File: config.mk
export PLATFORM = ihp-sg13g2
export DESIGN_NAME = demux_1_to_2_buf
export DESIGN_NICKNAME = d
export VERILOG_FILES = /design/src/rtl/cpu_pkg.sv /design/src/rtl/route_fifo2.sv /design/src/rtl/demux_1_to_2_buf.sv
export SDC_FILE = /design/constraint.sdc
export NUM_CORES = 1
export LEC_CHECK = 0
export BUFFER_PORTS_ARGS = -buffer_cell sg13g2_buf_2
export CORE_MARGIN = 20
export CORE_UTILIZATION = 30
export CTS_BUF_LIST = sg13g2_buf_4
export CTS_CLUSTER_DIAMETER = 100
export DETAILED_ROUTE_END_ITERATION = 10
export PLACE_DENSITY = 0.54
export SYNTH_ARGS = -nofsm -noshare
export SYNTH_HDL_FRONTEND = slang
export SYNTH_SLANG_ARGS = --single-unit
File: constraint.sdc
create_clock -name CLK -period 1.3 [get_ports CLK]
set_input_delay 0.26 -clock CLK [delete_from_list [all_inputs] [get_ports CLK]]
set_output_delay 0.26 -clock CLK [all_outputs]
set_load 0.03 [all_outputs]
File: src/rtl/cpu_pkg.sv
// Shared datapath constants and routing select encodings for the
// writeback demultiplexer and its channel FIFOs.
package cpu_pkg;

    localparam int unsigned DATA_W     = 16;
    localparam int unsigned FIFO_DEPTH = 2;
    localparam int unsigned CNT_W      = 8;

    typedef enum logic {
        SEL_A = 1'b0,
        SEL_B = 1'b1
    } sel_e;

endpackage

File: src/rtl/route_fifo2.sv
// Two-entry channel FIFO with registered head word, fill level and a
// wrapping count of completed output transfers.
module route_fifo2
    import cpu_pkg::*;
#(
    parameter int unsigned WIDTH = DATA_W,
    parameter int unsigned DEPTH = FIFO_DEPTH
) (
    input  logic             CLK,
    input  logic             reset,
    input  logic             push_i,
    input  logic [WIDTH-1:0] din_i,
    input  logic             ready_i,
    output logic             valid_o,
    output logic [WIDTH-1:0] data_o,
    output logic             full_o,
    output logic             empty_o,
    output logic [1:0]       fill_o,
    output logic [CNT_W-1:0] count_o
);

    logic [WIDTH-1:0] head_q, head_d;
    logic [WIDTH-1:0] tail_q, tail_d;
    logic [1:0]       fill_q, fill_d;
    logic [CNT_W-1:0] count_q, count_d;
    logic [1:0]       wr_idx;
    logic             push;
    logic             pop;

    assign full_o  = (fill_q == 2'(DEPTH));
    assign empty_o = (fill_q == 2'd0);
    assign valid_o = !empty_o;
    assign data_o  = head_q;
    assign fill_o  = fill_q;
    assign count_o = count_q;

    assign pop    = valid_o && ready_i;
    assign push   = push_i && !full_o;
    assign wr_idx = fill_q - {1'b0, pop};

    // Pop shifts the tail forward first; the push slot is then the post-pop fill.
    always_comb begin
        head_d  = head_q;
        tail_d  = tail_q;
        fill_d  = fill_q + {1'b0, push} - {1'b0, pop};
        count_d = count_q + CNT_W'(pop);
        if (pop) begin
            head_d = tail_q;
        end
        if (push) begin
            if (wr_idx == 2'd0) begin
                head_d = din_i;
            end else begin
                tail_d = din_i;
            end
        end
    end

    always_ff @(posedge CLK or negedge reset) begin
        if (!reset) begin
            head_q  <= '0;
            tail_q  <= '0;
            fill_q  <= '0;
            count_q <= '0;
        end else begin
            head_q  <= head_d;
            tail_q  <= tail_d;
            fill_q  <= fill_d;
            count_q <= count_d;
        end
    end

endmodule

File: src/rtl/demux_1_to_2_buf.sv
// Buffered 1-to-2 demultiplexer: steers one producer stream into two
// independent 2-entry channel FIFOs selected by in_sel.
module demux_1_to_2_buf
    import cpu_pkg::*;
#(
    parameter int unsigned WIDTH = DATA_W,
    parameter int unsigned DEPTH = FIFO_DEPTH
) (
    input  logic             CLK,
    input  logic             reset,
    input  logic             in_valid,
    output logic             in_ready,
    input  logic [WIDTH-1:0] in_data,
    input  logic             in_sel,
    output logic             a_valid,
    input  logic             a_ready,
    output logic [WIDTH-1:0] a_data,
    output logic [CNT_W-1:0] a_count,
    output logic             b_valid,
    input  logic             b_ready,
    output logic [WIDTH-1:0] b_data,
    output logic [CNT_W-1:0] b_count
);

    sel_e       sel;
    logic       full_a, full_b;
    logic       empty_a, empty_b;
    logic [1:0] fill_a, fill_b;
    logic       push_a, push_b;
    logic       xfer;

    assign sel = sel_e'(in_sel);

    // Readiness looks only at the selected channel's registered fill.
    always_comb begin
        in_ready = 1'b0;
        if (reset) begin
            in_ready = (sel == SEL_B) ? !full_b : !full_a;
        end
    end

    assign xfer   = in_valid && in_ready;
    assign push_a = xfer && (sel == SEL_A);
    assign push_b = xfer && (sel == SEL_B);

    route_fifo2 #(
        .WIDTH (WIDTH),
        .DEPTH (DEPTH)
    ) u_fifo_a (
        .CLK     (CLK),
        .reset   (reset),
        .push_i  (push_a),
        .din_i   (in_data),
        .ready_i (a_ready),
        .valid_o (a_valid),
        .data_o  (a_data),
        .full_o  (full_a),
        .empty_o (empty_a),
        .fill_o  (fill_a),
        .count_o (a_count)
    );

    route_fifo2 #(
        .WIDTH (WIDTH),
        .DEPTH (DEPTH)
    ) u_fifo_b (
        .CLK     (CLK),
        .reset   (reset),
        .push_i  (push_b),
        .din_i   (in_data),
        .ready_i (b_ready),
        .valid_o (b_valid),
        .data_o  (b_data),
        .full_o  (full_b),
        .empty_o (empty_b),
        .fill_o  (fill_b),
        .count_o (b_count)
    );

    // Status taps kept for debug visibility; routing needs only full flags.
    logic unused_status;
    assign unused_status = ^{empty_a, empty_b, fill_a, fill_b};

endmodule
==> results.py, run 1 <==
metrics = {
    "floorplan": {
        "die_w_um": 191.8,
        "core_um2": 22290,
        "rows": 39,
        "start_util": 0.3101,
        "die_area_um2": 36790,
        "pin_count": 73,
        "die_y_um": 191.8,
        "n_tap_cell": 0,
    },
    "finish": {
        "postLayoutCoreUtil": 0.3631,
        "area_delta_synth_final_pct": 17.09,
        "drive_above_1_share": 0.2978,
        "multi_input_area_um2": 2573,
        "diodes": 0,
        "nets": 415,
        "num-fill-cells": 1402,
        "regArea_um2": 4119,
    },
    "timing": {
        "min_period_over_period": 0.9240,
        "hold_violations": 0,
        "setup_violations": 0,
        "max-slew-margin-rel": 0.9050,
        "finalCriticalPeriod_ns": 1.201,
        "drv_fanout": 1,
        "skew_ns": 0.006864,
        "drv_slew": 0,
        "tightest_slew_ns": 0.2381,
        "fmax_ghz": 0.8325,
        "rsz0062_at_grt": "false",
        "fin_setup_tns_ns": 0,
    },
    "min_path": {
        "hp-class": "in -> async",
    },
    "synthesis": {
        "syn_inst": 278,
        "netlist.top_cell.by_area": "dfrbpq_1",
        "ys_warn_count": 1,
        "synthTopCellsByArea": "dfrbpq_1, mux2_1, mux2_2",
        "avgSynthCellArea_um2": 24.87,
        "ys_seq_area_frac": 0.5953,
        "synth_area_um2": 6913,
        "synth_nets": 300,
        "ys_types": 25,
        "synthFlopType": "dfrbpq_1",
        "yosysMostFrequentCell": "mux2_1",
        "synthTopCellsByCount": "mux2_1, dfrbpq_1, buf_2, inv_1",
        "synth_top_area_share": 0.5953,
        "synth_seq_cells": 84,
    },
    "clock_network": {
        "cts-root-buf": "buf_4",
        "cts_tree": "done",
        "cts_buffers": 17,
        "clock_latency_ns": 0.30,
        "cts.sink_count": 84,
        "hold_buffers": 0,
        "htreeDepth": 4,
        "clk_path_buf_depth": 2,
        "path_clk_slew_ns": 0.05,
    },
    "critical_path": {
        "cp_max_fo": 6,
        "setup.worst_path.start_class": "flip-flop",
        "r2r_setup_slack_ns": 0.18,
        "cp.required_ns": 1.04,
        "crit_type": "reg -> out",
        "end_kind": "primary output",
        "cp_data_arrival_time_ns": 0.94,
    },
    "placement": {
        "gp_congestion": 0.5108,
        "port_buffers": 72,
        "hpwl_um": 9571,
    },
    "global_routing": {
        "grt_pass1_vias": 2728,
        "grt_pass1_wl_um": 19720,
        "grt_remaining_overflow": 0,
        "grt_use_total": 0.04981,
        "antenna_found_initial": 0,
        "grt_max_degree": 17,
    },
    "routing": {
        "route.metal4.wl_um": 59,
        "wl_per_cell_um": 32.20,
        "vias_per_cell": 5.831,
        "vias": 2350,
        "wl_metal2_um": 6602,
        "drc": 0,
        "wl_metal3_um": 6315,
        "firstDrtPassIters": 4,
        "initialDrtViolationCount": 62,
        "ant_nets": 0,
        "wl_um": 12980,
    },
    "status": {
        "violations": "max-fanout violations",
        "status": "finished with violations",
    },
    "pwr": {
        "power.total_mw": 8.677,
        "p_per_area_nw_per_um2": 1072,
        "ir_worst_vdd_v": 0.005952,
        "leakage_nw": 933.2,
    },
    "run": {
        "maxCapViolCount": 0,
    },
}
==> kinds of logic (layout without fill, tap and decap cells) <==
group	after synthesis	after routing	synth area share
muxes	98	98	0.2591
DFF	84	84	0.5953
and+or+nand+nor	45	45	0.06325
buffers and inverters	24	149	0.03333
xor gates and xnor gates	16	16	0.03360
AOI/OAI and AO/OA	11	11	0.01549
==> through the flow <==
stage / hold WS [ns] / setup slack [ns] / area, µm² / instances
floorplan: 0.2986 / 0.1704 / 6913 / 278
global placement: 0.2675 / 0.08046 / 7726 / 373
detailed placement: 0.2705 / 0.05508 / 7726 / 373
CTS: 0.1382 / 0.009132 / 8043 / 402
global route: 0.1238 / 0.002385 / 8094 / 403
finish: 0.1678 / 0.09883 / 8094 / 403
==> cell type report <==
| type | instances | area share |
|---|---|---|
| Sequential cell | 84 | 0.5089 |
| Multi-Input combinational cell | 170 | 0.3179 |
| Timing Repair Buffer | 110 | 0.1280 |
| Clock buffer | 17 | 0.03049 |
| Clock inverter | 12 | 0.008070 |
| Inverter | 10 | 0.006725 |
==> report_power, final <==
group          switching (mW)  internal (mW)
clock                   0.607          0.505
sequential              0.377           4.84
combinational            1.20           1.15
==> routing by layer <==
| layer | track usage | vias up | share of wire |
|---|---|---|---|
| Metal1 | - | 1285 | - |
| Metal2 | 0.1150 | 1060 | 0.51 |
| Metal3 | 0.08714 | 5 | 0.49 |
| Metal4 | 0 | 0 | 0.0045 |
| Metal5 | 0 | - | 0 |
==> state kept, by name, indices dropped and copies added, names as in the netlist <==
name and cells:
u_fifo_b.fill_o 2, u_fifo_b.data_o 16, u_fifo_b.tail_q 16, u_fifo_b.count_o 8, u_fifo_a.count_o 8, u_fifo_a.tail_q 16
u_fifo_a.data_o 16, u_fifo_a.fill_o 2
==> path summary, 6_finish.rpt <==
| kind | start | endpoint | cells after the start |
|---|---|---|---|
| worst max-delay path | u_fifo_a.fill_o[0] | in_ready | 4 |
| worst min-delay path | reset | u_fifo_b.fill_o[1] | 1 |
| worst max register to register | u_fifo_a.fill_o[0] | u_fifo_a.data_o[8] | 5 |
| worst min register to register | u_fifo_a.count_o[7] | u_fifo_a.count_o[7] | 1 |
| max in group asynchronous | reset | u_fifo_b.data_o[7] | 4 |
| min in group CLK | b_ready | u_fifo_b.fill_o[1] | 2 |
==> placed cells by master, fill, tap and decap left out <==
cell type	instances
and3_1	1
buf_8	4
a21oi_1	1
nor4_1	4
nand2b_1	1
nor2b_1	6
xnor2_1	8
nor3_2	3
or2_1	2
nor3_1	6
nand3_1	4
or4_1	1
xor2_1	8
mux2_2	7
nor2_1	5
nand3b_1	3
buf_2	83
nand2_1	6
buf_4	20
buf_1	20
dfrbpq_1	82
and2_1	2
dfrbpq_2	2
o21ai_1	8
mux2_1	91
inv_1	22
nand2b_2	1
a21o_1	2
==> timing repair <==
action | in CTS | in global routing
pin swaps | 0 | 1
resized for setup | 3 | 7
endpoints found under the setup margin | 1 | 1
setup buffers | 0 | 1
==> critical path, stage by stage, from the launching register on <==
cell	delay [ns]
dfrbpq_1	0.22
nand2b_2	0.14
o21ai_1	0.12
nor2b_1	0.05
buf_2	0.11
No activity file was read; power rests on OpenSTA's default activity.
==> run 2: changes to the inputs <==
==> constraint.sdc (replaced) <==
create_clock -name CLK -period 1.2 [get_ports CLK]
set_input_delay 0.24 -clock CLK [delete_from_list [all_inputs] [get_ports CLK]]
set_output_delay 0.24 -clock CLK [all_outputs]
set_load 0.03 [all_outputs]
==> results.py, run 2 (same netlist as run 1, synthesis figures left out) <==
metrics = {
    "pwr": {
        "ir_worst_vdd_v": 0.008675,
        "switching_share": 0.2503,
        "leakage_nw": 932.2,
        "power.net_switching_mw": 2.351,
        "pwr-share-comb": 0.271,
        "power_frac_seq": 0.602,
        "internal_power_mw": 7.039,
        "p_clk_frac": 0.127,
        "p_per_area_nw_per_um2": 1153,
    },
    "critical_path": {
        "end_kind": "primary output",
        "crit_chain": "buf_8, nand3b_1, o21ai_1, nor2b_1, buf_2",
        "crit_type": "reg -> out",
        "slowest_stage": "dfrbpq_1",
        "cpPeakStageDelay_ns": 0.21,
        "crit_buf_inv": 2,
        "cp_max_fo": 8,
        "cp_data_arrival_time_ns": 0.90,
        "cp.required_ns": 0.96,
        "cp_top_family": "flip-flops",
        "setup.worst_path.start_class": "flip-flop",
    },
    "floorplan": {
        "core_um2": 22290,
        "pin_count": 73,
        "n_tap_cell": 0,
        "die_y_um": 191.8,
        "die_area_um2": 36790,
        "start_util": 0.3101,
        "rows": 39,
        "die_w_um": 191.8,
    },
    "timing": {
        "final.setup.worst_slack_ns": 0.06421,
        "finalCriticalPeriod_ns": 1.136,
        "max-slew-margin-rel": 0.9092,
        "fmax_ghz": 0.8804,
        "skew_ns": 0.003869,
        "setup_violations": 0,
        "drv_slew": 0,
        "tightest_slew_ns": 0.2276,
        "drv_fanout": 1,
        "rsz0062_at_grt": "true",
        "hold_violations": 0,
        "min_period_over_period": 0.9465,
    },
    "min_path": {
        "hp-class": "in -> reg",
    },
    "finish": {
        "layout_commonest_cell": "mux2_1",
        "num-fill-cells": 1390,
        "nets": 421,
        "postLayoutCoreUtil": 0.3656,
        "regArea_um2": 4119,
        "diodes": 0,
        "drive_above_1_share": 0.2885,
        "final_cell_mix": "mux2_1, buf_2, dfrbpq_1, buf_1, inv_1",
        "multi_input_area_um2": 2567,
        "area_delta_synth_final_pct": 17.87,
        "layout.cells.non_filler": 409,
    },
    "routing": {
        "vias_per_cell": 5.868,
        "vias": 2400,
        "wl_um": 12780,
        "ant_nets": 0,
        "initialDrtViolationCount": 52,
        "wl_per_cell_um": 31.26,
        "firstDrtPassIters": 4,
        "drc": 0,
    },
    "global_routing": {
        "grt_pass1_wl_um": 19580,
        "grt_pass1_vias": 2789,
        "antenna_found_initial": 0,
        "grt_use_total": 0.04943,
        "grt_remaining_overflow": 0,
        "grt_max_degree": 17,
    },
    "placement": {
        "gp_congestion": 0.5138,
        "hpwl_um": 9712,
        "port_buffers": 72,
        "dp_cells": 376,
        "dp_slack_ns": -0.02316,
    },
    "clock_network": {
        "cts_buffers": 17,
        "clock_latency_ns": 0.30,
        "cts-root-buf": "buf_4",
        "cts.sink_count": 84,
        "hold_buffers": 0,
        "clk_path_buf_depth": 2,
        "htreeDepth": 4,
        "path_clk_slew_ns": 0.05,
        "cts_tree": "done",
    },
    "run": {
        "maxCapViolCount": 0,
    },
    "status": {
        "violations": "max-fanout violations",
        "status": "finished with violations",
    },
}
==> run 2: worst paths after layout <==
| kind | slack [ns] | start | depth (start not counted) | to |
|---|---|---|---|---|
| max in group asynchronous | 0.35 | reset | 4 | u_fifo_b.count_o[5] |
| setup reg to reg | 0.13 | u_fifo_a.fill_o[1] | 6 | u_fifo_a.data_o[5] |
| min in group asynchronous | 0.29 | reset | 2 | u_fifo_b.fill_o[1] |
| hold reg to reg | 0.28 | u_fifo_b.count_o[7] | 1 | u_fifo_b.count_o[7] |
| hold / removal | 0.15 | b_ready | 2 | u_fifo_b.fill_o[1] |
| setup / recovery | 0.06 | u_fifo_b.fill_o[0] | 5 | in_ready |
==> run 2: cell type report <==
cell class,count,area share
sequential,84,0.5055
clock buffer,17,0.03028
clock inverter,12,0.008016
timing repair buffer,116,0.1345
inverter,10,0.006680
multi-input combinational,170,0.3151
==> run 2: power by group through the flow <==
| stage | registers [mW] | logic, mW | clock network (mW) |
|---|---|---|---|
| 2_1_floorplan | 6.24 | 1.09 | 0 |
| 6_report | 5.65 | 2.55 | 1.19 |
| 5_1_grt | 5.75 | 2.75 | 1.36 |
| 3_3_place_gp | 5.69 | 2.55 | 0 |
| 3_5_place_dp | 5.72 | 2.57 | 0 |
| 4_1_cts | 5.68 | 2.59 | 1.25 |
==> run 2: metal layers <==
metal / track usage / routed length [µm] / up-vias
Metal1: - / - / 1293
Metal2: 0.1104 / 6356 / 1098
Metal3: 0.08931 / 6402 / 9
Metal4: 0 / 26 / 0
Metal5: 0 / 0 / -
==> run 2: through the flow <==
stage,hold slack [ns],TNS (ns),cell area [µm²],total power [mW]
final,0.1459,0,8148,9.392
after global routing,0.1092,-0.04747,8148,9.851
after CTS,0.1179,0,8092,9.511
after detailed placement,0.2689,-0.1899,7753,8.286
after global placement,0.2683,-0.008353,7753,8.243
after floorplan,0.2986,0,6913,7.331
==> run 2: what timing repair did <==
action                                  4_1_cts  5_1_grt
pin swaps                                     1        1
endpoints found under the hold margin         0        0
endpoints found under the setup margin        2       15
gates resized for setup                       6        4
setup buffers                                 0        4
==> run 3: changes to the inputs <==
--- a/config.mk
+++ b/config.mk
@@ -5,13 +5,13 @@
 export SDC_FILE = /design/constraint.sdc
 export NUM_CORES = 1
 export LEC_CHECK = 0
-export BUFFER_PORTS_ARGS = -buffer_cell sg13g2_buf_2
 export CORE_MARGIN = 20
 export CORE_UTILIZATION = 30
 export CTS_BUF_LIST = sg13g2_buf_4
 export CTS_CLUSTER_DIAMETER = 100
 export DETAILED_ROUTE_END_ITERATION = 10
-export PLACE_DENSITY = 0.54
+export DONT_BUFFER_PORTS = 1
+export PLACE_DENSITY = 0.5
 export SYNTH_ARGS = -nofsm -noshare
 export SYNTH_HDL_FRONTEND = slang
 export SYNTH_SLANG_ARGS = --single-unit
==> results.py, run 3 (same netlist as run 1, synthesis figures left out) <==
metrics = {
    "critical_path": {
        "reg2reg_to": "u_fifo_a.data_o[12]",
        "r2r_setup_slack_ns": 0.08,
        "cp_data_arrival_time_ns": 0.89,
        "cp_num_cells": 5,
        "end_kind": "primary output",
        "cp.required_ns": 0.96,
        "r2r_cells": 6,
        "setup.worst_path.start_class": "flip-flop",
        "r2r_start": "u_fifo_a.fill_o[0]",
        "crit_buf_inv": 2,
        "cp_max_fo": 6,
        "crit_type": "reg -> out",
        "cp_top_family": "buffers and inverters",
        "worstSetupEndpoint": "in_ready",
        "crit_start": "u_fifo_b.fill_o[0]",
        "cpPeakStageDelay_ns": 0.21,
        "crit_chain": "buf_8, nand3b_1, o21ai_1, nor2b_1, buf_2",
        "slowest_stage": "dfrbpq_2",
    },
    "timing": {
        "skew_ns": 0.007315,
        "max-slew-margin-rel": 0.9002,
        "hold_ws_ns": 0.05022,
        "hold_violations": 0,
        "setup_violations": 0,
        "min_period_over_period": 0.9436,
        "fmax_ghz": 0.8832,
        "drv_fanout": 1,
        "drv_slew": 0,
        "fin_setup_tns_ns": 0,
        "finalCriticalPeriod_ns": 1.132,
        "final.setup.worst_slack_ns": 0.06772,
        "tightest_slew_ns": 0.2503,
        "rsz0062_at_grt": "true",
    },
    "global_routing": {
        "grt_use_total": 0.04783,
        "grt_max_degree": 89,
        "grt_pass1_vias": 2405,
        "grt_remaining_overflow": 0,
        "grt_pass1_wl_um": 18650,
        "antenna_found_initial": 0,
    },
    "finish": {
        "layout_commonest_cell": "mux2_1",
        "final_cell_mix": "mux2_1, dfrbpq_1, buf_1, inv_1, buf_4",
        "regArea_um2": 4122,
        "num-fill-cells": 1407,
        "area_delta_synth_final_pct": 8.294,
        "layout.cells.non_filler": 334,
        "fin_area_um2": 7486,
        "diodes": 0,
        "multi_input_area_um2": 2567,
        "nets": 346,
        "drive_above_1_share": 0.1347,
        "postLayoutCoreUtil": 0.3359,
    },
    "placement": {
        "gp_congestion": 0.4926,
        "placed_area_um2": 7065,
        "port_buffers": 0,
        "dp_slack_ns": 0.06274,
        "hpwl_um": 9210,
        "dp_cells": 297,
    },
    "min_path": {
        "hp-class": "in -> async",
    },
    "floorplan": {
        "die_w_um": 191.8,
        "n_tap_cell": 0,
        "pin_count": 73,
        "core_um2": 22290,
        "die_area_um2": 36790,
        "start_util": 0.3101,
        "rows": 39,
        "die_y_um": 191.8,
    },
    "clock_network": {
        "cts-root-buf": "buf_4",
        "cts_tree": "done",
        "htreeDepth": 4,
        "cts_buffers": 17,
        "clock_latency_ns": 0.30,
        "cts.sink_count": 84,
        "path_clk_slew_ns": 0.05,
        "clk_path_buf_depth": 2,
    },
    "routing": {
        "wl_per_cell_um": 37.16,
        "wl_metal3_um": 5667,
        "ant_nets": 0,
        "drc": 0,
        "route.metal4.wl_um": 0,
        "firstDrtPassIters": 4,
        "wl_um": 12410,
        "initialDrtViolationCount": 84,
        "vias_per_cell": 6.335,
        "wl_metal2_um": 6746,
        "vias": 2116,
    },
    "pwr": {
        "ir_worst_vdd_v": 0.01875,
        "p_per_area_nw_per_um2": 1192,
        "power.total_mw": 8.927,
        "leakage_nw": 966.4,
    },
    "status": {
        "violations": "max-fanout violations",
        "status": "finished with violations",
    },
    "run": {
        "maxCapViolCount": 0,
    },
}
-- run 3: cell count changes in the layout (fill, tap and decap cells not counted), sizes merged --
cell	previous run	this run
buf	133	57
dlygate4sd3	0	1
-- run 3: report_power, final --
| part | internal (mW) | total, mW | switching (mW) |
|---|---|---|---|
| clock network | 0.547 | 1.20 | 0.652 |
| logic | 0.905 | 1.42 | 0.518 |
| registers | 5.25 | 6.30 | 1.06 |
| total | 6.70 | 8.93 | 2.23 |
-- run 3: layout make-up --
| type | count | area share |
|---|---|---|
| multi-input combinational | 170 | 0.3429 |
| timing repair buffer | 41 | 0.05744 |
| clock inverter | 12 | 0.008725 |
| sequential | 84 | 0.5507 |
| inverter | 10 | 0.007271 |
| clock buffer | 17 | 0.03296 |
-- run 3: repair_timing --
action | in CTS | in global routing
setup buffers | 0 | 7
setup endpoints to repair | 1 | 1
resized for setup | 5 | 5
hold buffers | 0 | 1
hold endpoints to repair | 0 | 1
pin swaps | 0 | 1
-- run 3: how the worst min path moves through the flow --
stage	to	slack [ns]	depth (start not counted)
floorplan	u_fifo_a.tail_q[10]	0.30	1
global route	u_fifo_a.tail_q[2]	0.01	1
finish	u_fifo_b.data_o[15]	0.05	0
CTS	u_fifo_b.fill_o[1]	0.003	1
detailed placement	u_fifo_a.tail_q[3]	0.31	1
global placement	u_fifo_a.tail_q[3]	0.31	1
-- run 3: routing by layer --
metal,share of wire,vias to the layer above,track usage
Metal1,-,1144,-
Metal2,0.54,972,0.1176
Metal3,0.46,0,0.07806
Metal4,0,0,0
Metal5,0,-,0
